File: src/rtl/branch_pred_pkg.sv
// Shared types and constants for the bimodal branch predictor.
// Optional build macro: BRANCH_PREDICTOR_GSHARE_EN (see branch_predictor.sv).
package branch_pred_pkg;

  // RISC-V major opcodes relevant to control flow
  localparam logic [6:0] OPC_BRANCH = 7'b1100011;
  localparam logic [6:0] OPC_JAL    = 7'b1101111;
  localparam logic [6:0] OPC_JALR   = 7'b1100111;

  // 2-bit saturating counter and its named values
  typedef logic [1:0] ctr_t;
  localparam ctr_t SNT = 2'b00;
  localparam ctr_t WNT = 2'b01;
  localparam ctr_t WT  = 2'b10;
  localparam ctr_t ST  = 2'b11;

  // Widest supported table index; slots carry the index zero-extended to this
  localparam int unsigned IDX_MAX = 16;

  // One tracking-pipeline slot
  typedef struct packed {
    logic               valid;
    logic [IDX_MAX-1:0] idx;
    logic               pred;
  } slot_t;

  // Predictor control states
  typedef enum logic {
    S_INIT = 1'b0,
    S_RUN  = 1'b1
  } bp_state_t;

  // Conditional-branch decode; jumps are deliberately excluded
  function automatic logic is_cbranch(input logic [31:0] inst);
    return (inst[6:0] == OPC_BRANCH);
  endfunction

endpackage

File: src/rtl/bp_sat_ctr.sv
// Next-value logic for a 2-bit saturating up/down counter.
module bp_sat_ctr
  import branch_pred_pkg::*;
(
  input  ctr_t cur,
  input  logic up,
  output ctr_t nxt
);

  // Step toward the outcome, sticking at the ends instead of wrapping
  always_comb begin
    nxt = cur;
    if (up) begin
      if (cur == ST) nxt = ST;
      else           nxt = cur + 2'b01;
    end else begin
      if (cur == SNT) nxt = SNT;
      else            nxt = cur - 2'b01;
    end
  end

endmodule

File: src/rtl/branch_predictor.sv
// Bimodal branch predictor: a table of 2-bit counters indexed by fetch PC,
// with an ID/EX tracking pipeline so the resolved outcome trains the entry
// that produced the prediction. After reset the table is swept to INIT_CTR.
// Optional build macro: BRANCH_PREDICTOR_GSHARE_EN XORs a global history
// register into the index (gshare).
module branch_predictor
  import branch_pred_pkg::*;
#(
  parameter int unsigned IDX_BITS = 6,
  parameter ctr_t        INIT_CTR = 2'b01
)(
  input  logic        clk,
  input  logic        rst,
  input  logic [31:0] if_pc,
  input  logic [31:0] if_inst,
  input  logic        stall,
  input  logic [1:0]  flush,
  input  logic        ex_taken,
  output logic        prediction,
  output logic        ex_mispredict,
  output logic        ready
);

  localparam int unsigned ENTRIES = 1 << IDX_BITS;
  localparam logic [IDX_BITS-1:0] LAST_IDX = IDX_BITS'(ENTRIES - 1);

  ctr_t                table_r [ENTRIES];
  bp_state_t           state_r;
  bp_state_t           state_next;
  logic [IDX_BITS-1:0] ptr_r;
  slot_t               id_r;
  slot_t               ex_r;
  slot_t               id_next;
  slot_t               ex_next;

  logic                run;
  logic                init_we;
  logic                is_br;
  logic                upd_en;
  logic [IDX_BITS-1:0] pc_idx;
  logic [IDX_BITS-1:0] idx;
  logic [IDX_BITS-1:0] ex_idx;
  ctr_t                upd_val;

  assign pc_idx = if_pc[IDX_BITS+1:2];
  assign ex_idx = ex_r.idx[IDX_BITS-1:0];
  assign is_br  = is_cbranch(if_inst);
  assign upd_en = run & ex_r.valid & ~stall;

`ifdef BRANCH_PREDICTOR_GSHARE_EN
  logic [IDX_BITS-1:0] ghr;

  assign idx = pc_idx ^ ghr;

  // Global history: cleared by reset and the sweep, shifts in resolved outcomes
  always_ff @(posedge clk) begin
    if (rst)          ghr <= '0;
    else if (init_we) ghr <= '0;
    else if (upd_en)  ghr <= {ghr[IDX_BITS-2:0], ex_taken};
    else              ghr <= ghr;
  end
`else
  assign idx = pc_idx;
`endif

  // State register and sweep pointer
  always_ff @(posedge clk) begin
    if (rst) begin
      state_r <= S_INIT;
      ptr_r   <= '0;
    end else begin
      state_r <= state_next;
      if (state_r == S_INIT) ptr_r <= ptr_r + IDX_BITS'(1);
      else                   ptr_r <= ptr_r;
    end
  end

  // Next state: leave INIT once the last entry has been written
  always_comb begin
    state_next = state_r;
    case (state_r)
      S_INIT: begin
        if (ptr_r == LAST_IDX) state_next = S_RUN;
        else                   state_next = S_INIT;
      end
      S_RUN:   state_next = S_RUN;
      default: state_next = S_INIT;
    endcase
  end

  // State-decoded controls
  always_comb begin
    run     = 1'b0;
    init_we = 1'b0;
    case (state_r)
      S_INIT:  init_we = 1'b1;
      S_RUN:   run     = 1'b1;
      default: init_we = 1'b1;
    endcase
  end

  assign ready = run;

  // Same-cycle lookup; reads the stored value, no bypass from a pending update
  always_comb begin
    if (run && is_br) prediction = table_r[idx][1];
    else              prediction = 1'b0;
  end

  // Mispredict flag for the branch currently in EX
  always_comb begin
    if (run && ex_r.valid) ex_mispredict = (ex_r.pred != ex_taken);
    else                   ex_mispredict = 1'b0;
  end

  bp_sat_ctr u_sat_ctr (
    .cur (table_r[ex_idx]),
    .up  (ex_taken),
    .nxt (upd_val)
  );

  // Table writes: sweep in INIT, training in RUN (the two are exclusive)
  always_ff @(posedge clk) begin
    if (rst) begin
      table_r[ptr_r] <= table_r[ptr_r];
    end else if (init_we) begin
      table_r[ptr_r] <= INIT_CTR;
    end else if (upd_en) begin
      table_r[ex_idx] <= upd_val;
    end else begin
      table_r[ex_idx] <= table_r[ex_idx];
    end
  end

  // Slot advance (or hold on stall), then flush kills the new slot contents
  always_comb begin
    id_next = id_r;
    ex_next = ex_r;
    if (!stall) begin
      id_next.valid = is_br & run;
      id_next.idx   = IDX_MAX'(idx);
      id_next.pred  = prediction;
      ex_next       = id_r;
    end else begin
      id_next = id_r;
      ex_next = ex_r;
    end
    if (flush[1]) id_next.valid = 1'b0;
    else          id_next.valid = id_next.valid;
    if (flush[0]) ex_next.valid = 1'b0;
    else          ex_next.valid = ex_next.valid;
  end

  // Tracking pipeline registers
  always_ff @(posedge clk) begin
    if (rst) begin
      id_r <= '0;
      ex_r <= '0;
    end else begin
      id_r <= id_next;
      ex_r <= ex_next;
    end
  end

  // Bits of the ports and slot not used by this configuration
  logic unused_bits;
  assign unused_bits = ^{if_inst[31:7], if_pc[31:IDX_BITS+2], if_pc[1:0],
                         ex_r.idx[IDX_MAX-1:IDX_BITS]};

endmodule

File: config.mk
export PLATFORM = asap7
export DESIGN_NAME = branch_predictor
export DESIGN_NICKNAME = d
export VERILOG_FILES = /design/src/rtl/branch_pred_pkg.sv /design/src/rtl/bp_sat_ctr.sv /design/src/rtl/branch_predictor.sv
export SDC_FILE = /design/constraint.sdc
export NUM_CORES = 1
export LEC_CHECK = 0
export ABC_CLOCK_PERIOD_IN_PS = 740
export CAP_MARGIN = 20
export CORE_AREA = 1 1 25.7 25.9
export CORNER = TC
export CTS_CLUSTER_SIZE = 40
export DETAILED_ROUTE_END_ITERATION = 7
export DIE_AREA = 0 0 26.7 26.9
export DONT_BUFFER_PORTS = 1
export GPL_TIMING_DRIVEN = 0
export PLACE_DENSITY_LB_ADDON = 0.08
export SKIP_LAST_GASP = 1
export SLEW_MARGIN = 15
export SYNTH_ARGS = -nofsm -noshare
export SYNTH_HDL_FRONTEND = slang
export SYNTH_SLANG_ARGS = --single-unit
export TNS_END_PERCENT = 5
File: constraint.sdc
# times in ps, capacitances in fF
create_clock -name clk -period 740 [get_ports clk]
set_input_delay 0 -clock clk [delete_from_list [all_inputs] [get_ports clk]]
set_output_delay 0 -clock clk [all_outputs]
set_load 0.5 [all_outputs]
File: asap7_excerpts/config.mk
# From asap7/config.mk (excerpt)
# The design's config.mk overrides what is set with ?=.
export DONT_USE_CELLS          = *x1p*_ASAP7* *xp*_ASAP7*
export DONT_USE_CELLS          += SDF* ICG*
export IO_PLACER_H             ?= M4
export IO_PLACER_V             ?= M5
export PLACE_DENSITY ?= 0.60
export MIN_ROUTING_LAYER       ?= M2
export MIN_CLK_ROUTING_LAYER   ?= M4
export MAX_ROUTING_LAYER       ?= M7
File: asap7_excerpts/tech.lef
# From asap7/lef/asap7_tech_1x_201209.lef (excerpt)
LAYER M2
  TYPE ROUTING ;
  DIRECTION HORIZONTAL ;
  WIDTH 0.018 ;
  PITCH 0.045 0.036 ;
END M2
LAYER M3
  TYPE ROUTING ;
  DIRECTION VERTICAL ;
  PITCH 0.036 ;
  WIDTH 0.018 ;
END M3
LAYER M4
  TYPE ROUTING ;
  DIRECTION HORIZONTAL ;
  PITCH 0.048 ;
  WIDTH 0.024 ;
END M4
LAYER M5
  TYPE ROUTING ;
  DIRECTION VERTICAL ;
  PITCH 0.048 ;
  WIDTH 0.024 ;
END M5
LAYER M6
  TYPE ROUTING ;
  DIRECTION HORIZONTAL ;
  PITCH 0.064 ;
  WIDTH 0.032 ;
END M6
LAYER M7
  TYPE ROUTING ;
  DIRECTION VERTICAL ;
  PITCH 0.064 ;
  WIDTH 0.032 ;
  TYPE ROUTING ;
  DIRECTION VERTICAL ;
END M7
# From asap7/lef/asap7sc7p5t_28_R_1x_220121a.lef (excerpt)
SITE asap7sc7p5t
  CLASS CORE ;
  SIZE 0.054 BY 0.270 ;
END asap7sc7p5t
File: asap7_excerpts/setRC.tcl
# From asap7/setRC.tcl (excerpt)
# kohm/um and fF/um, for estimates until the routed wires are extracted.
set_layer_rc -layer M2 -resistance 4.62311E-02 -capacitance 1.84542E-01
set_layer_rc -layer M3 -resistance 3.63251E-02 -capacitance 1.53955E-01
set_layer_rc -layer M4 -resistance 2.03083E-02 -capacitance 1.89434E-01
set_layer_rc -layer M5 -resistance 1.93005E-02 -capacitance 1.71593E-01
set_layer_rc -layer M6 -resistance 1.18619E-02 -capacitance 1.76146E-01
set_layer_rc -layer M7 -resistance 1.25311E-02 -capacitance 1.47030E-01
set_wire_rc -signal -resistance 3.23151E-02 -capacitance 1.73323E-01
set_wire_rc -clock -resistance 5.13971E-02 -capacitance 1.44549E-01
File: asap7_excerpts/cells.lib
/* Parts of the Liberty data used for synthesis and timing (excerpt, values as in the source).
   Cells: for some kinds of gate, the type with the most instances after synthesis of the first run.
   Some cells of the worst setup path after synthesis of the first run are included. Some of that
   path's arcs have their delay table, in full. Further tables are examples, with their first few
   index points only. All files have the units and conditions of the first. Other cells, attributes
   and tables are omitted. */
/* asap7/lib/NLDM/asap7sc7p5t_INVBUF_RVT_TT_nldm_220122.lib.gz */
library (asap7sc7p5t_INVBUF_RVT_TT_nldm_211120) {
  delay_model : table_lookup;
  capacitive_load_unit (1,ff);
  leakage_power_unit : "1pW";
  time_unit : "1ps";
  voltage_unit : "1V";
  nom_temperature : 25;
  nom_voltage : 0.7;
  operating_conditions (PVT_0P7V_25C) {
    process : 1;
    temperature : 25;
    voltage : 0.7;
  }
  lu_table_template (delay_template_7x7_x1) {
    variable_1 : input_net_transition;
    variable_2 : total_output_net_capacitance;
  }
  cell (BUFx6f_ASAP7_75t_R) {
    area : 0.1458;
    pin (Y) {
      direction : output;
      function : "A";
      timing () {
        related_pin : "A";
        timing_sense : positive_unate;
        timing_type : combinational;
        cell_fall (delay_template_7x7_x1) {
          index_1 ("5, 10, 20, 40, 80, 160, 320");
          index_2 ("2.88, 5.76, 11.52, 23.04, 46.08, 92.16, 184.32");
          values ( \
            "15.8558, 18.1043, 21.8641, 28.5753, 41.4033, 66.7055, 117.228", \
            "17.6858, 19.9362, 23.7036, 30.4251, 43.2495, 68.5685, 119.083", \
            "21.2604, 23.4789, 27.2467, 33.9522, 46.7578, 72.028, 122.543", \
            "27.2737, 29.6023, 33.501, 40.2615, 53.0502, 78.4474, 128.971", \
            "35.5785, 38.1133, 42.1747, 49.1103, 61.9839, 87.2891, 137.748", \
            "46.8189, 49.6562, 54.0969, 61.3466, 74.2953, 99.6163, 150.213", \
            "62.2754, 65.5446, 70.569, 78.3292, 91.6669, 116.761, 167" \
          );
        }
      }
    }
    pin (A) {
      direction : input;
      capacitance : 1.20287;
    }
  }
}
/* asap7/lib/NLDM/asap7sc7p5t_OA_RVT_TT_nldm_211120.lib.gz */
library (asap7sc7p5t_OA_RVT_TT_nldm_211120) {
  lu_table_template (delay_template_7x7_x1) {
    variable_1 : input_net_transition;
    variable_2 : total_output_net_capacitance;
  }
  cell (OA21x2_ASAP7_75t_R) {
    area : 0.10206;
    leakage_power () {
      value : 177.822;
    }
    pin (Y) {
      direction : output;
      function : "(A1 * B) + (A2 * B)";
      timing () {
        related_pin : "A1";
        timing_sense : positive_unate;
        timing_type : combinational;
        cell_rise (delay_template_7x7_x1) {
          index_1 ("5, 10, 20, 40, 80, 160, 320");
          index_2 ("1.44, 2.88, 5.76, 11.52, 23.04, 46.08, 92.16");
          values ( \
            "21.0349, 24.7127, 31.0961, 42.888, 65.8592, 111.526, 202.702", \
            "22.5516, 26.2269, 32.6024, 44.4034, 67.3865, 113.053, 204.213", \
            "25.8528, 29.4723, 35.859, 47.6353, 70.6087, 116.278, 207.46", \
            "31.4207, 35.1185, 41.488, 53.3278, 76.3307, 122.024, 213.208", \
            "39.0918, 42.889, 49.3248, 61.2205, 84.3366, 130.022, 221.215", \
            "49.5126, 53.5061, 60.0619, 71.9549, 95.0135, 140.977, 232.102", \
            "62.9081, 67.4055, 74.4146, 86.3333, 109.276, 155.125, 246.276" \
          );
        }
      }
    }
    pin (A1) {
      direction : input;
      capacitance : 0.554684;
    }
    pin (A2) {
      direction : input;
      capacitance : 0.584891;
    }
    pin (B) {
      direction : input;
      capacitance : 0.572654;
    }
  }
}
/* asap7/lib/NLDM/asap7sc7p5t_SEQ_RVT_TT_nldm_220123.lib */
library (asap7sc7p5t_SEQ_RVT_TT_nldm_220123) {
  power_lut_template (passive_power_template_7x1) {
    variable_1 : input_transition_time;
  }
  cell (DFFHQNx1_ASAP7_75t_R) {
    area : 0.2916;
    leakage_power () {
      value : 229.737;
    }
    pin (QN) {
      direction : output;
      function : "IQN";
    }
    pin (CLK) {
      direction : input;
      capacitance : 0.474736;
      internal_power () {
        when : "(!D * !QN)";
        fall_power (passive_power_template_7x1) {
          index_1 ("5, 10, 20");
          values ( \
            "0.573837, 0.570405, 0.564506" \
          );
        }
      }
    }
    pin (D) {
      direction : input;
      capacitance : 0.558822;
    }
    ff (IQN,IQNN) {
      clocked_on : "CLK";
      next_state : "!D";
    }
  }
}
/* asap7/lib/NLDM/asap7sc7p5t_SIMPLE_RVT_TT_nldm_211120.lib.gz */
library (asap7sc7p5t_SIMPLE_RVT_TT_nldm_211120) {
  lu_table_template (delay_template_7x7_x1) {
    variable_1 : input_net_transition;
    variable_2 : total_output_net_capacitance;
  }
  cell (NAND2x1_ASAP7_75t_R) {
    area : 0.08748;
    leakage_power () {
      value : 91.2355;
    }
    pin (Y) {
      direction : output;
      function : "(!A) + (!B)";
    }
    pin (A) {
      direction : input;
      capacitance : 0.990183;
    }
    pin (B) {
      direction : input;
      capacitance : 0.990331;
    }
  }
  cell (OR5x1_ASAP7_75t_R) {
    area : 0.11664;
    pin (Y) {
      direction : output;
      function : "(A) + (B) + (C) + (D) + (E)";
      timing () {
        related_pin : "C";
        timing_sense : positive_unate;
        timing_type : combinational;
        cell_fall (delay_template_7x7_x1) {
          index_1 ("5, 10, 20, 40, 80, 160, 320");
          index_2 ("0.72, 1.44, 2.88, 5.76, 11.52, 23.04, 46.08");
          values ( \
            "43.0348, 47.5751, 54.8242, 66.6973, 87.219, 125.387, 200.241", \
            "44.1317, 48.6544, 55.9246, 67.7961, 88.3239, 126.508, 201.35", \
            "46.1618, 50.6988, 57.9767, 69.8347, 90.3825, 128.526, 203.373", \
            "50.0224, 54.5835, 61.8386, 73.7033, 94.2386, 132.428, 207.255", \
            "56.4011, 61.1034, 68.5777, 80.5696, 101.269, 139.418, 214.275", \
            "65.8652, 70.776, 78.4537, 90.8087, 111.851, 150.493, 225.353", \
            "80.3674, 85.7189, 93.9004, 106.673, 128.13, 166.921, 242.318" \
          );
        }
      }
    }
    pin (A) {
      direction : input;
      capacitance : 0.516661;
    }
    pin (B) {
      direction : input;
      capacitance : 0.469667;
    }
    pin (C) {
      direction : input;
      capacitance : 0.468006;
    }
    pin (D) {
      direction : input;
      capacitance : 0.468636;
    }
    pin (E) {
      direction : input;
      capacitance : 0.505944;
    }
  }
}
Use of the excerpt's cells after synthesis of the first run
Cells by type
  NAND2x1: count 202, area of all instances 17.671 um2
  OA21x2: count 201, area of all instances 20.514 um2
  DFFHQNx1: count 157, area of all instances 45.781 um2
  OR5x1: count 10, area of all instances 1.166 um2
  BUFx6f: count 1, area of all instances 0.146 um2
  other types (22): count 766, area of all instances 64.837 um2
  all cells: count 1337, area of all instances 150.116 um2

Slew, load and delay along the worst setup path after synthesis of the first run
OpenSTA, ideal clock, no wires.
Start of the path
  kind: register to register
  clock arrival at the launching flip-flop: 0.0 ps
Arc by arc
  DFFHQNx1: timing arc CLK->QN, edges rise->fall, input transition 0.0 ps, fanout 2, load 1.26 fF, cell delay 47.6 ps, output arrival 47.6 ps
  BUFx3: timing arc A->Y, edges fall->fall, input transition 23.4 ps, fanout 10, load 7.69 fF, cell delay 31.3 ps, output arrival 78.8 ps
  BUFx6f: timing arc A->Y, edges fall->fall, input transition 21.9 ps, fanout 10, load 9.03 fF, cell delay 26.2 ps, output arrival 105.0 ps
  BUFx2: timing arc A->Y, edges fall->fall, input transition 15.1 ps, fanout 10, load 5.64 fF, cell delay 30.1 ps, output arrival 135.1 ps
  OA211x2: timing arc A2->Y, edges fall->fall, input transition 23.3 ps, fanout 1, load 0.47 fF, cell delay 34.2 ps, output arrival 169.3 ps
  OR5x1: timing arc C->Y, edges fall->fall, input transition 12.3 ps, fanout 1, load 0.48 fF, cell delay 43.1 ps, output arrival 212.4 ps
  AO33x2: timing arc B3->Y, edges fall->fall, input transition 14.4 ps, fanout 1, load 0.57 fF, cell delay 41.1 ps, output arrival 253.5 ps
  AO21x1: timing arc B->Y, edges fall->fall, input transition 12.6 ps, fanout 3, load 1.89 fF, cell delay 27.4 ps, output arrival 280.9 ps
  AOI221x1: timing arc A1->Y, edges fall->rise, input transition 17.4 ps, fanout 10, load 5.97 fF, cell delay 47.7 ps, output arrival 328.6 ps
  BUFx3: timing arc A->Y, edges rise->rise, input transition 84.5 ps, fanout 10, load 5.47 fF, cell delay 39.7 ps, output arrival 368.3 ps
  OA21x2: timing arc A1->Y, edges rise->rise, input transition 22.2 ps, fanout 1, load 0.56 fF, cell delay 24.2 ps, output arrival 392.5 ps
At the end point
  arrival time: 392.5 ps
  required time: 722.4 ps
  slack: 329.9 ps

==> reports/metrics.yaml, run 1 <==
status:
  status: "completed"
detailed_routing:
  drt_wl_total_um: 5710
  drtPass1Iterations: 4
  vias: 12535
  drt_iter0_markers: 216
  m3WireLength_um: 2680
  antenna_left: 0
  route.layer.m2.wl_um: 2630
  drc: 0
  wl_per_cell_um: 3.58
  routed-wl-m4_um: 335
  viasPerCell: 7.87
die:
  dieArea_sq_um: 718
  core_sq_um: 605
  die_width_um: 26.7
  rows: 91
  die_y_um: 26.9
  start_util_pct: 24.8
  io_pins: 73
synth:
  yosysSeqAreaShare_pct: 30.5
  synth_cell_types: 27
  synth_top_area_share_pct: 30.5
  syn_nets: 1407
  ys_ff_latch: 157
  synth_area_leaders: "DFFHQNx1, OA21x2, NAND2x1"
  synth_cells: 1337
  syn_area_sq_um: 150
  avgSynthCellArea_sq_um: 0.112
  yosysTopAreaCell: "DFFHQNx1"
  yosys_warnings: 1
placement:
  io_buffer_count: 0
  globalplace.congestion: 0.575
  dpl_worst_slack_ps: 207
  placed_cells: 1519
  dp_hpwl_um: 4000
sta:
  hold_ws_ps: 8.87
  finalCriticalPeriod_ps: 541
  fmax_mhz: 1850
  fin_crit_sh_pct: 73.1
  slew_headroom_pct: 52.3
  fin_ws_ps: 199
  rsz0062_at_grt: "no"
  slew_violations: 0
  setup_viol: 0
  finalHoldViolations: 0
  worst_slew_pin_slew_ps: 153
  finalClockSkew_ps: 9.10
  setup-tns-final_ps: 0
global_route:
  grt_max_degree: 17
  grt_pass1_wl_um: 7730
  grt_pass1_vias: 10746
  grt_overflow: 0
  grt_use_total_pct: 9.52
hold_path:
  hp-class: "in2reg"
cells_and_area:
  final.fill_count: 2876
  fin_cells: 1592
  drive_above_1_share_pct: 44.3
  area_growth_pct: 10.7
  diodes: 0
  nNetsFinal: 1468
power_and_ir_drop:
  ir_worst_vdd_uv: 2290
  internal-power_mw: 0.544
  seq_power_share_pct: 37.1
  p_leak_nw: 176
  p_sw_mw: 0.215
  p_per_area_nw_per_um2: 4570
  power_mw: 0.759
  combPwrFrac_pct: 19.3
  power.share.clock_pct: 43.6
  p_sw_share_pct: 28.3
setup_path:
  setup.worst_path.start_class: "flip-flop"
  critical_path_class: "reg2reg"
  cp_max_fo: 10
  required_ps: 809
  cp-end-kind: "flip-flop"
  worstPathArrival_ps: 610
job:
  max_cap_violations: 0
cts:
  h-tree-depth: 4
  cts_tree: "built"
  clockRootBuffer: "BUFx8"
  cts.repair.resized: 0
  cts_buffer_depth: 2
  numCtsBuffers: 17
  cts_setup_buffers: 0
  clk_latency_ps: 86
  cts_hold_buf: 42
  clk_pin_slew_worst_paths_ps: 13
  numClockSinks: 157
layout by cell type (no fill, tap or decap), types with 2 or more instances in the layout:
| cell | n |
|---|---|
| AND3x1 | 20 |
| OA211x2 | 96 |
| OAI21x1 | 4 |
| OA21x2 | 201 |
| INVx3 | 5 |
| BUFx24 | 2 |
| XOR2x2 | 4 |
| BUFx3 | 11 |
| BUFx2 | 144 |
| AO222x2 | 2 |
| OR5x1 | 10 |
| AO21x1 | 156 |
| BUFx16f | 16 |
| NOR2x1 | 16 |
| BUFx10 | 4 |
| OR2x2 | 115 |
| DFFHQNx1 | 157 |
| AND4x1 | 3 |
| OR3x1 | 90 |
| NAND2x1 | 202 |
| OR4x1 | 9 |
| INVx1 | 110 |
| AOI21x1 | 5 |
| AO33x2 | 2 |
| AND2x2 | 17 |
synth_stat cells, drive strengths merged:
cell type  count
OA22           1
OAI21          4
OR2          115
AND4           3
OR3           90
OR5           10
OA21         201
AO221          1
DFFHQN       157
AO32           1
NOR2          16
AND3          20
AO21         156
AND2          17
AO222          2
AO33           2
OR4            9
OA211         96
AND5           1
BUF          113
AOI21          5
INV          110
NAND2        202
XOR2           4
AOI221         1
logic make-up (layout without fill, tap and decap cells):
| kind of cell | count (synthesis) | in the layout | share of synthesized area [%] |
|---|---|---|---|
| compound gates | 470 | 470 | 31.8 |
| xor+xnor | 4 | 4 | 0.427 |
| buf+inv | 223 | 296 | 8.85 |
| flops | 157 | 157 | 30.5 |
| simple gates | 483 | 483 | 28.5 |
through the flow:
step	util (%)	instance area, sq um
finish	27.5	166
global route	27.5	166
CTS	27.5	166
floorplan	-	150
global placement	25.7	155
detailed placement	25.7	155
state kept, by name (all words and copies together), names as in the netlist, named ones only:
register  cells
ex_idx        6
table_r     128
state_r       1
id_r          8
ex_r          2
ptr_r         6
critical path, cell delays in order (launching register included):
cell	delay, ps
DFFHQNx1	68
NOR2x1	47
BUFx2	55
OA211x2	50
OR5x1	54
AO33x2	45
AO21x1	35
AOI221x1	74
BUFx3	51
OA21x2	28
power by group through the flow:
stage                     Clock (mW)  Sequential (mW)  Combinational (mW)
after floorplan                    0            0.286               0.113
after global placement             0            0.288               0.143
after detailed placement           0            0.288               0.142
after CTS                      0.335            0.281               0.147
after global routing           0.344            0.281               0.153
final                          0.331            0.281               0.147
metal layers:
metal	vias to the layer above	track usage, %	part of all wire (%)
M1	4672	-	-
M2	7298	24.0	46
M3	532	18.4	47
M4	33	2.26	5.9
M5	0	1.65	1.1
M6	0	0	0
M7	-	0	0
path summary, 6_finish.rpt:
kind / startpoint / to / slack, ps / depth (start not counted)
max: flip-flop / table_r[15][0] / 199 / 9
min: rst / state_r / 9 / 6
max reg2reg: flip-flop / table_r[15][0] / 199 / 9
min reg2reg: table_r[34][0] / table_r[34][0] / 66 / 2
final cells by class:
type,count,area (sq um),area share [%]
Tap cell,182,5.31,3.19
Inverter,110,4.81,2.90
Clock buffer,25,7.19,4.33
Multi-Input combinational cell,957,91.1,54.8
Timing Repair Buffer,42,3.06,1.84
Clock inverter,6,0.467,0.281
Sequential cell,157,45.8,27.6
Buffer,113,8.47,5.10
(Power assumes the default switching activity.)
==> inputs of run 2 (changes only) <==
ABC_CLOCK_PERIOD_IN_PS = 530   (was 740)
clock period = 530 ps   (was 740 ps; I/O delays follow)
==> reports/metrics.yaml, run 2 (same netlist as run 1, synthesis figures left out) <==
setup_path:
  crit_family: "compound AO/OA/AOI/OAI gates"  # unchanged
  cp_max_fo: 10  # unchanged
  critical_path_class: "reg2reg"  # unchanged
  path_buf_inv: 3  # was 2
  setup.worst_path.start_class: "flip-flop"  # unchanged
  critPathMaxStageDelay_ps: 68  # was 74 ps
  path_common_cell: "BUFx2"
  worstPathArrival_ps: 586  # was 610 ps
  path_cells: "NOR2x1 > BUFx2 > OA211x2 > OR5x1 > AO33x2 > AO21x1 > BUFx2 > BUFx2 > AO21x1 > OA21x2"  # was NOR2x1 > BUFx2 > OA211x2 > OR5x1 > AO33x2 > AO21x1 > AOI221x1 > BUFx3 > OA21x2
  cpMaxStageDelayCell: "DFFHQNx1"  # was AOI221x1
  required_ps: 607  # was 809 ps
  cp-end-kind: "flip-flop"  # unchanged
cells_and_area:
  design_area_sq_um: 166  # about the same
  final.fill_count: 2880  # was 2,876
  diodes: 0  # unchanged
  reg.largest.list: "table_r (128), id_r (8)"  # unchanged
  area_growth_pct: 10.9  # was 10.7%
  nNetsFinal: 1471  # was 1,468
  regArea_sq_um: 45.8  # unchanged
  final_common_cell: "NAND2x1"  # unchanged
  final_cell_mix: "NAND2x1, OA21x2, DFFHQNx1"  # unchanged
  largest_register_ffs: 128  # unchanged
  regMostFlops: "table_r"  # unchanged
  multi_input_area_sq_um: 91.1  # unchanged
  drive_above_1_share_pct: 44.4  # was 44.3%
die:
  core_sq_um: 605  # unchanged
  io_pins: 73  # unchanged
  die_width_um: 26.7  # unchanged
  dieArea_sq_um: 718  # unchanged
  die_y_um: 26.9  # unchanged
  rows: 91  # unchanged
  start_util_pct: 24.8  # unchanged
detailed_routing:
  drt_wl_total_um: 5710  # about the same
  drc: 0  # unchanged
  drt_iter0_markers: 234  # was 216
  wl_per_cell_um: 3.58  # about the same
  route.layer.m2.wl_um: 2630  # about the same
  m3WireLength_um: 2680  # unchanged
  routed-wl-m4_um: 331  # was 335 um
  viasPerCell: 7.89  # was 7.87
  antenna_left: 0  # unchanged
  vias: 12578  # was 12,535
  drtPass1Iterations: 4  # unchanged
power_and_ir_drop:
  p_leak_nw: 176  # about the same
  p_per_area_nw_per_um2: 6360  # was 4570 nW/um^2
  ir_worst_vdd_uv: 3180  # was 2290 uV
global_route:
  grt_overflow: 0  # unchanged
  grt_max_degree: 17  # unchanged
  grt_pass1_vias: 10772  # was 10,746
  grt_use_total_pct: 9.53  # was 9.52%
  grt_pass1_wl_um: 7730  # about the same
cts:
  numClockSinks: 157  # unchanged
  h-tree-depth: 4  # unchanged
  cts.repair.resized: 0  # unchanged
  clockRootBuffer: "BUFx8"  # unchanged
  clk_latency_ps: 86  # about the same
  numCtsBuffers: 17  # unchanged
  cts_buffer_depth: 2  # unchanged
  cts_tree: "built"  # unchanged
  clk_pin_slew_worst_paths_ps: 13  # about the same
sta:
  finalHoldViolations: 0  # unchanged
  rsz0062_at_grt: "no"  # unchanged
  slew_headroom_pct: 64.8  # was 52.3%
  worst_slew_pin_slew_ps: 113  # was 153 ps
  finalCriticalPeriod_ps: 509  # was 541 ps
  fmax_mhz: 1960  # was 1850 MHz
  slew_violations: 0  # unchanged
  setup_viol: 0  # unchanged
  fin_crit_sh_pct: 96.0  # was 73.1%
  setup-tns-final_ps: 0  # unchanged
  finalClockSkew_ps: 9.11  # was 9.10 ps
placement:
  dp_hpwl_um: 4000  # unchanged
  placed_area_sq_um: 155  # unchanged
  io_buffer_count: 0  # unchanged
  globalplace.congestion: 0.575  # unchanged
hold_path:
  hp-class: "in2reg"  # unchanged
job:
  max_cap_violations: 0  # unchanged
status:
  status: "completed"  # unchanged
## run 2: worst paths after layout
kind                       start        endpoint  slack [ps]  cells past startpoint
setup reg to reg       flip-flop  table_r[15][0]          21                     10
hold / removal          ex_taken   table_r[1][1]           9                      4
hold reg to reg   table_r[34][0]  table_r[34][0]          66                      2
setup / recovery       flip-flop  table_r[15][0]          21                     10
## run 2: layout make-up
type / count / area share, %
multi-input combinational: 957 / 54.7
clock inverter: 6 / 0.280
buffer: 113 / 5.09
inverter: 110 / 2.89
sequential: 157 / 27.5
clock buffer: 25 / 4.32
tap: 182 / 3.19
timing repair buffer: 45 / 2.02
## run 2: where the power goes
part	switching [mW]	internal [mW]	total (mW)
clock	0.169	0.292	0.461
combinational	0.117	0.0877	0.205
sequential	0.0136	0.379	0.393
total	0.300	0.759	1.06
## run 2: routing by layer
layer  track usage (%)  up-vias  part of all wire (%)
M1                   -     4678                     -
M2                24.0     7359                    46
M3                18.5      505                    47
M4                2.25       36                   5.8
M5                1.65        0                   1.1
M6                   0        0                     0
M7                   0        -                     0
## run 2: worst reg2reg max path: stages (launching register included)
cell and delay [ps]:
DFFHQNx1 68, NOR2x1 47, BUFx2 58, OA211x2 55, OR5x1 54, AO33x2 46
AO21x1 35, BUFx2 42, BUFx2 43, AO21x1 31, OA21x2 24
## run 2: per-stage QoR
stage | std cells | utilization, % | setup slack [ps] | hold slack [ps] | total power [mW]
3_3_place_gp | 1519 | 25.7 | -3.97 | 8.64 | 0.602
4_1_cts | 1595 | 27.5 | 24.0 | 1.85 | 1.06
2_1_floorplan | 1337 | - | 120 | 7.46 | 0.558
6_report | 1595 | 27.5 | 21.0 | 9.25 | 1.06
5_1_grt | 1595 | 27.5 | 10.0 | 5.52 | 1.09
3_5_place_dp | 1519 | 25.7 | -2.52 | 9.10 | 0.601
## run 2: repair_timing
| item | 4_1_cts | 5_1_grt |
|---|---|---|
| endpoints found under the hold margin | 74 | 0 |
| setup buffers | 2 | 0 |
| endpoints found under the setup margin | 49 | 0 |
| hold buffers | 43 | 0 |
==> inputs of run 3 (changes only) <==
CORE_AREA = 1 1 24 24.2   (was 1 1 25.7 25.9)
DIE_AREA = 0 0 25 25.2   (was 0 0 26.7 26.9)
SYNTH_HIERARCHICAL = 1   (was unset)
SYNTH_MINIMUM_KEEP_SIZE = 0   (was unset)
==> reports/metrics.yaml, run 3 <==
status:
  status: "completed"  # unchanged
hold_path:
  hp-class: "in2reg"  # unchanged
  min_from: "stall"  # was ex_taken
  min_to: "id_r[2]"  # was table_r[1][1]
  whs_path_depth: 4  # unchanged
job:
  max_cap_violations: 0  # unchanged
sta:
  slew_violations: 0  # unchanged
  setup_viol: 0  # unchanged
  fmax_mhz: 1900  # was 1960 MHz
  rsz0062_at_grt: "yes"  # was no
  fin_ws_ps: 3.76  # was 21.0 ps
  finalCriticalPeriod_ps: 526  # was 509 ps
  setup-tns-final_ps: 0  # unchanged
  worst_slew_pin_slew_ps: 99.0  # was 113 ps
  fin_crit_sh_pct: 99.3  # was 96.0%
  hold_ws_ps: 9.71  # was 9.25 ps
  slew_headroom_pct: 69.1  # was 64.8%
  finalClockSkew_ps: 10.3  # was 9.11 ps
  finalHoldViolations: 0  # unchanged
synth:
  yosysMostFrequentCell: "NAND2x1"  # unchanged
  yosysSeqAreaShare_pct: 35.0  # was 30.5%
  syn_area_sq_um: 131  # was 150 sq um
  synth_async_sr_flop_share_pct: 0  # unchanged
  yosysTopAreaCell: "DFFHQNx1"  # unchanged
  yosys_warnings: 33  # was 1
  synth_cells: 1114  # was 1,337
  ys_ff_latch: 157  # unchanged
  syn_nets: 1184  # was 1,407
  ys.flop_type: "DFFHQNx1"  # unchanged
  netlist_top_cells_count: "NAND2x1, AO21x1, DFFHQNx1, OA21x2, INVx1"  # was NAND2x1, OA21x2, DFFHQNx1, AO21x1, OR2x2
  synth_top_area_share_pct: 35.0  # was 30.5%
  avgSynthCellArea_sq_um: 0.118  # was 0.112 sq um
  synth_cell_types: 30  # was 27
  synth_area_leaders: "DFFHQNx1, NAND2x1, AO21x1"  # was DFFHQNx1, OA21x2, NAND2x1
setup_path:
  critPathMaxStageDelay_ps: 77  # was 68 ps
  cp-end-kind: "flip-flop"  # unchanged
  worstPathArrival_ps: 604  # was 586 ps
  path_common_cell: "AO21x1"  # was BUFx2
  setup.worst_path.start_class: "flip-flop"  # unchanged
  worstReg2RegEnd: "table_r[7][1]"  # was table_r[15][0]
  path_cells: "BUFx6f > BUFx12f > AND2x2 > AO21x1 > OR5x1 > AND4x1 > AND2x2 > AO21x1 > MAJx2 > OA21x2 > OA211x2 > BUFx6f > BUFx3 > AO21x1 > OA21x2"  # was NOR2x1 > BUFx2 > OA211x2 > OR5x1 > AO33x2 > AO21x1 > BUFx2 > BUFx2 > AO21x1 > OA21x2
  ff2ff_path_depth: 15  # was 10
  required_ps: 607  # about the same
  cpMaxStageDelayCell: "DFFHQNx2"  # was DFFHQNx1
  cp_max_fo: 19  # was 10
  path_buf_inv: 4  # was 3
  ff2ff_setup_slack_ps: 4  # was 21 ps
  critical_path_class: "reg2reg"  # unchanged
  crit_family: "compound AO/OA/AOI/OAI gates"  # unchanged
cells_and_area:
  diodes: 0  # unchanged
  design_area_sq_um: 148  # was 166 sq um
  regMostFlops: "table_r"  # unchanged
  area_growth_pct: 13.1  # was 10.9%
  nNetsFinal: 1254  # was 1,471
  largest_register_ffs: 128  # unchanged
  fin_cells: 1365  # was 1,595
  drive_above_1_share_pct: 36.4  # was 44.4%
  final_cell_mix: "NAND2x1, AO21x1, DFFHQNx1"  # was NAND2x1, OA21x2, DFFHQNx1
  final_common_cell: "NAND2x1"  # unchanged
  reg.largest.list: "table_r (128), id_r (8)"  # unchanged
  postLayoutCoreUtil_pct: 28.1  # was 27.5%
detailed_routing:
  antenna_left: 0  # unchanged
  drc: 0  # unchanged
  vias: 10543  # was 12,578
  drtPass1Iterations: 3  # was 4
  viasPerCell: 7.72  # was 7.89
  drt_wl_total_um: 4770  # was 5710 um
  wl_per_cell_um: 3.49  # was 3.58 um
  drt_iter0_markers: 169  # was 234
power_and_ir_drop:
  p_sw_mw: 0.244  # was 0.300 mW
  internal-power_mw: 0.720  # was 0.759 mW
  p_per_area_nw_per_um2: 6510  # was 6360 nW/um^2
  ir_worst_vdd_uv: 2240  # was 3180 uV
  combPwrFrac_pct: 13.3  # was 19.3%
  power_mw: 0.964  # was 1.06 mW
  p_leak_nw: 153  # was 176 nW
  power.share.clock_pct: 46.8  # was 43.6%
  seq_power_share_pct: 39.9  # was 37.1%
  p_sw_share_pct: 25.3  # was 28.3%
die:
  io_pins: 73  # unchanged
  die_y_um: 25.2  # was 26.9 um
  core_sq_um: 527  # was 605 sq um
  dieArea_sq_um: 630  # was 718 sq um
  die_width_um: 25  # was 26.7 um
  rows: 85  # was 91
  start_util_pct: 24.9  # was 24.8%
global_route:
  grt_use_total_pct: 9.18  # was 9.53%
  grt_pass1_wl_um: 6540  # was 7730 um
  grt_overflow: 0  # unchanged
  grt_pass1_vias: 9255  # was 10,772
  grt_max_degree: 20  # was 17
cts:
  cts_buffer_depth: 2  # unchanged
  clk_latency_ps: 87  # was 86 ps
  numCtsBuffers: 17  # unchanged
  cts_tree: "built"  # unchanged
  numClockSinks: 157  # unchanged
  clk_pin_slew_worst_paths_ps: 13  # about the same
  h-tree-depth: 4  # unchanged
  clockRootBuffer: "BUFx8"  # unchanged
placement:
  dp_hpwl_um: 3280  # was 4000 um
  globalplace.congestion: 0.584  # was 0.575
  dpl_worst_slack_ps: -59.0  # was -2.52 ps
  placed_cells: 1284  # was 1,519
  io_buffer_count: 0  # unchanged
  placed_area_sq_um: 136  # was 155 sq um
[run 3: cell types whose count changed after synthesis, moves of 5 or more]
cell     change
INVx1       -12
AND3x1       -5
BUFx3       +15
OA21x2      -66
BUFx4f       +6
BUFx2       -46
OR4x1       +21
AO21x1      +24
OA211x2      -9
NAND2x1     +12
NOR2x1      +18
OR2x2      -106
OR3x1       -79
[run 3: how the worst max path moves through the flow]
stage	startpoint	to	slack (ps)	cells past startpoint
4_1_cts	flip-flop	table_r[42][1]	1	15
5_1_grt	flip-flop	table_r[20][1]	-3	15
3_5_place_dp	flip-flop	table_r[40][1]	-59	15
3_3_place_gp	flip-flop	table_r[43][1]	-61	15
6_report	flip-flop	table_r[7][1]	4	15
2_1_floorplan	flip-flop	table_r[14][1]	34	15
[run 3: power by group through the flow]
stage                     Clock (mW)  Sequential (mW)  Combinational, mW
after global placement             0            0.394              0.120
final                          0.451            0.385              0.128
after floorplan                    0            0.392             0.0968
after global routing           0.471            0.385              0.133
after CTS                      0.457            0.384              0.127
after detailed placement           0            0.394              0.119
[run 3: layer usage]
layer / vias to the layer above / routed length, um / global-route usage, %
M1: 3941 / - / -
M2: 6142 / 2170 / 22.4
M3: 420 / 2280 / 18.0
M4: 40 / 246 / 2.50
M5: 0 / 64 / 1.80
M6: 0 / 0 / 0
M7: - / 0 / 0
[run 3: logic make-up after synthesis]
family                   after synthesis  share of synthesized area [%]
AO/OA/AOI/OAI                        415                           31.5
flip-flops                           157                           35.0
AND/OR/NAND/NOR                      348                           23.9
XOR/XNOR                               1                          0.122
adder cells (fa/ha/maj)                2                          0.200
buffers and inverters                191                           9.30
[run 3: timing repair]
action	CTS	global route
hold endpoints to repair	24	0
setup buffers	5	3
cloned	0	1
pin swaps	2	0
resized for setup	18	14
hold buffers	45	0
setup endpoints to repair	128	60
[run 3: worst register-to-register path: stages (launching register included)]
cell and delay (ps):
DFFHQNx2 77, BUFx6f 34, BUFx12f 30, AND2x2 29
AO21x1 22, OR5x1 51, AND4x1 25, AND2x2 21
AO21x1 29, MAJx2 32, OA21x2 25, OA211x2 39
BUFx6f 25, BUFx3 32, AO21x1 26, OA21x2 24
[run 3: layout make-up]
type                            instances  area (sq um)
Fill cell                            2483           379
Multi-Input combinational cell        766          73.2
Sequential cell                       157          45.8
Buffer                                 89          8.18
Clock buffer                           24          7.00
Tap cell                              170          4.96
Inverter                               99          4.37
Timing Repair Buffer                   54          4.07
Clock inverter                          6         0.525
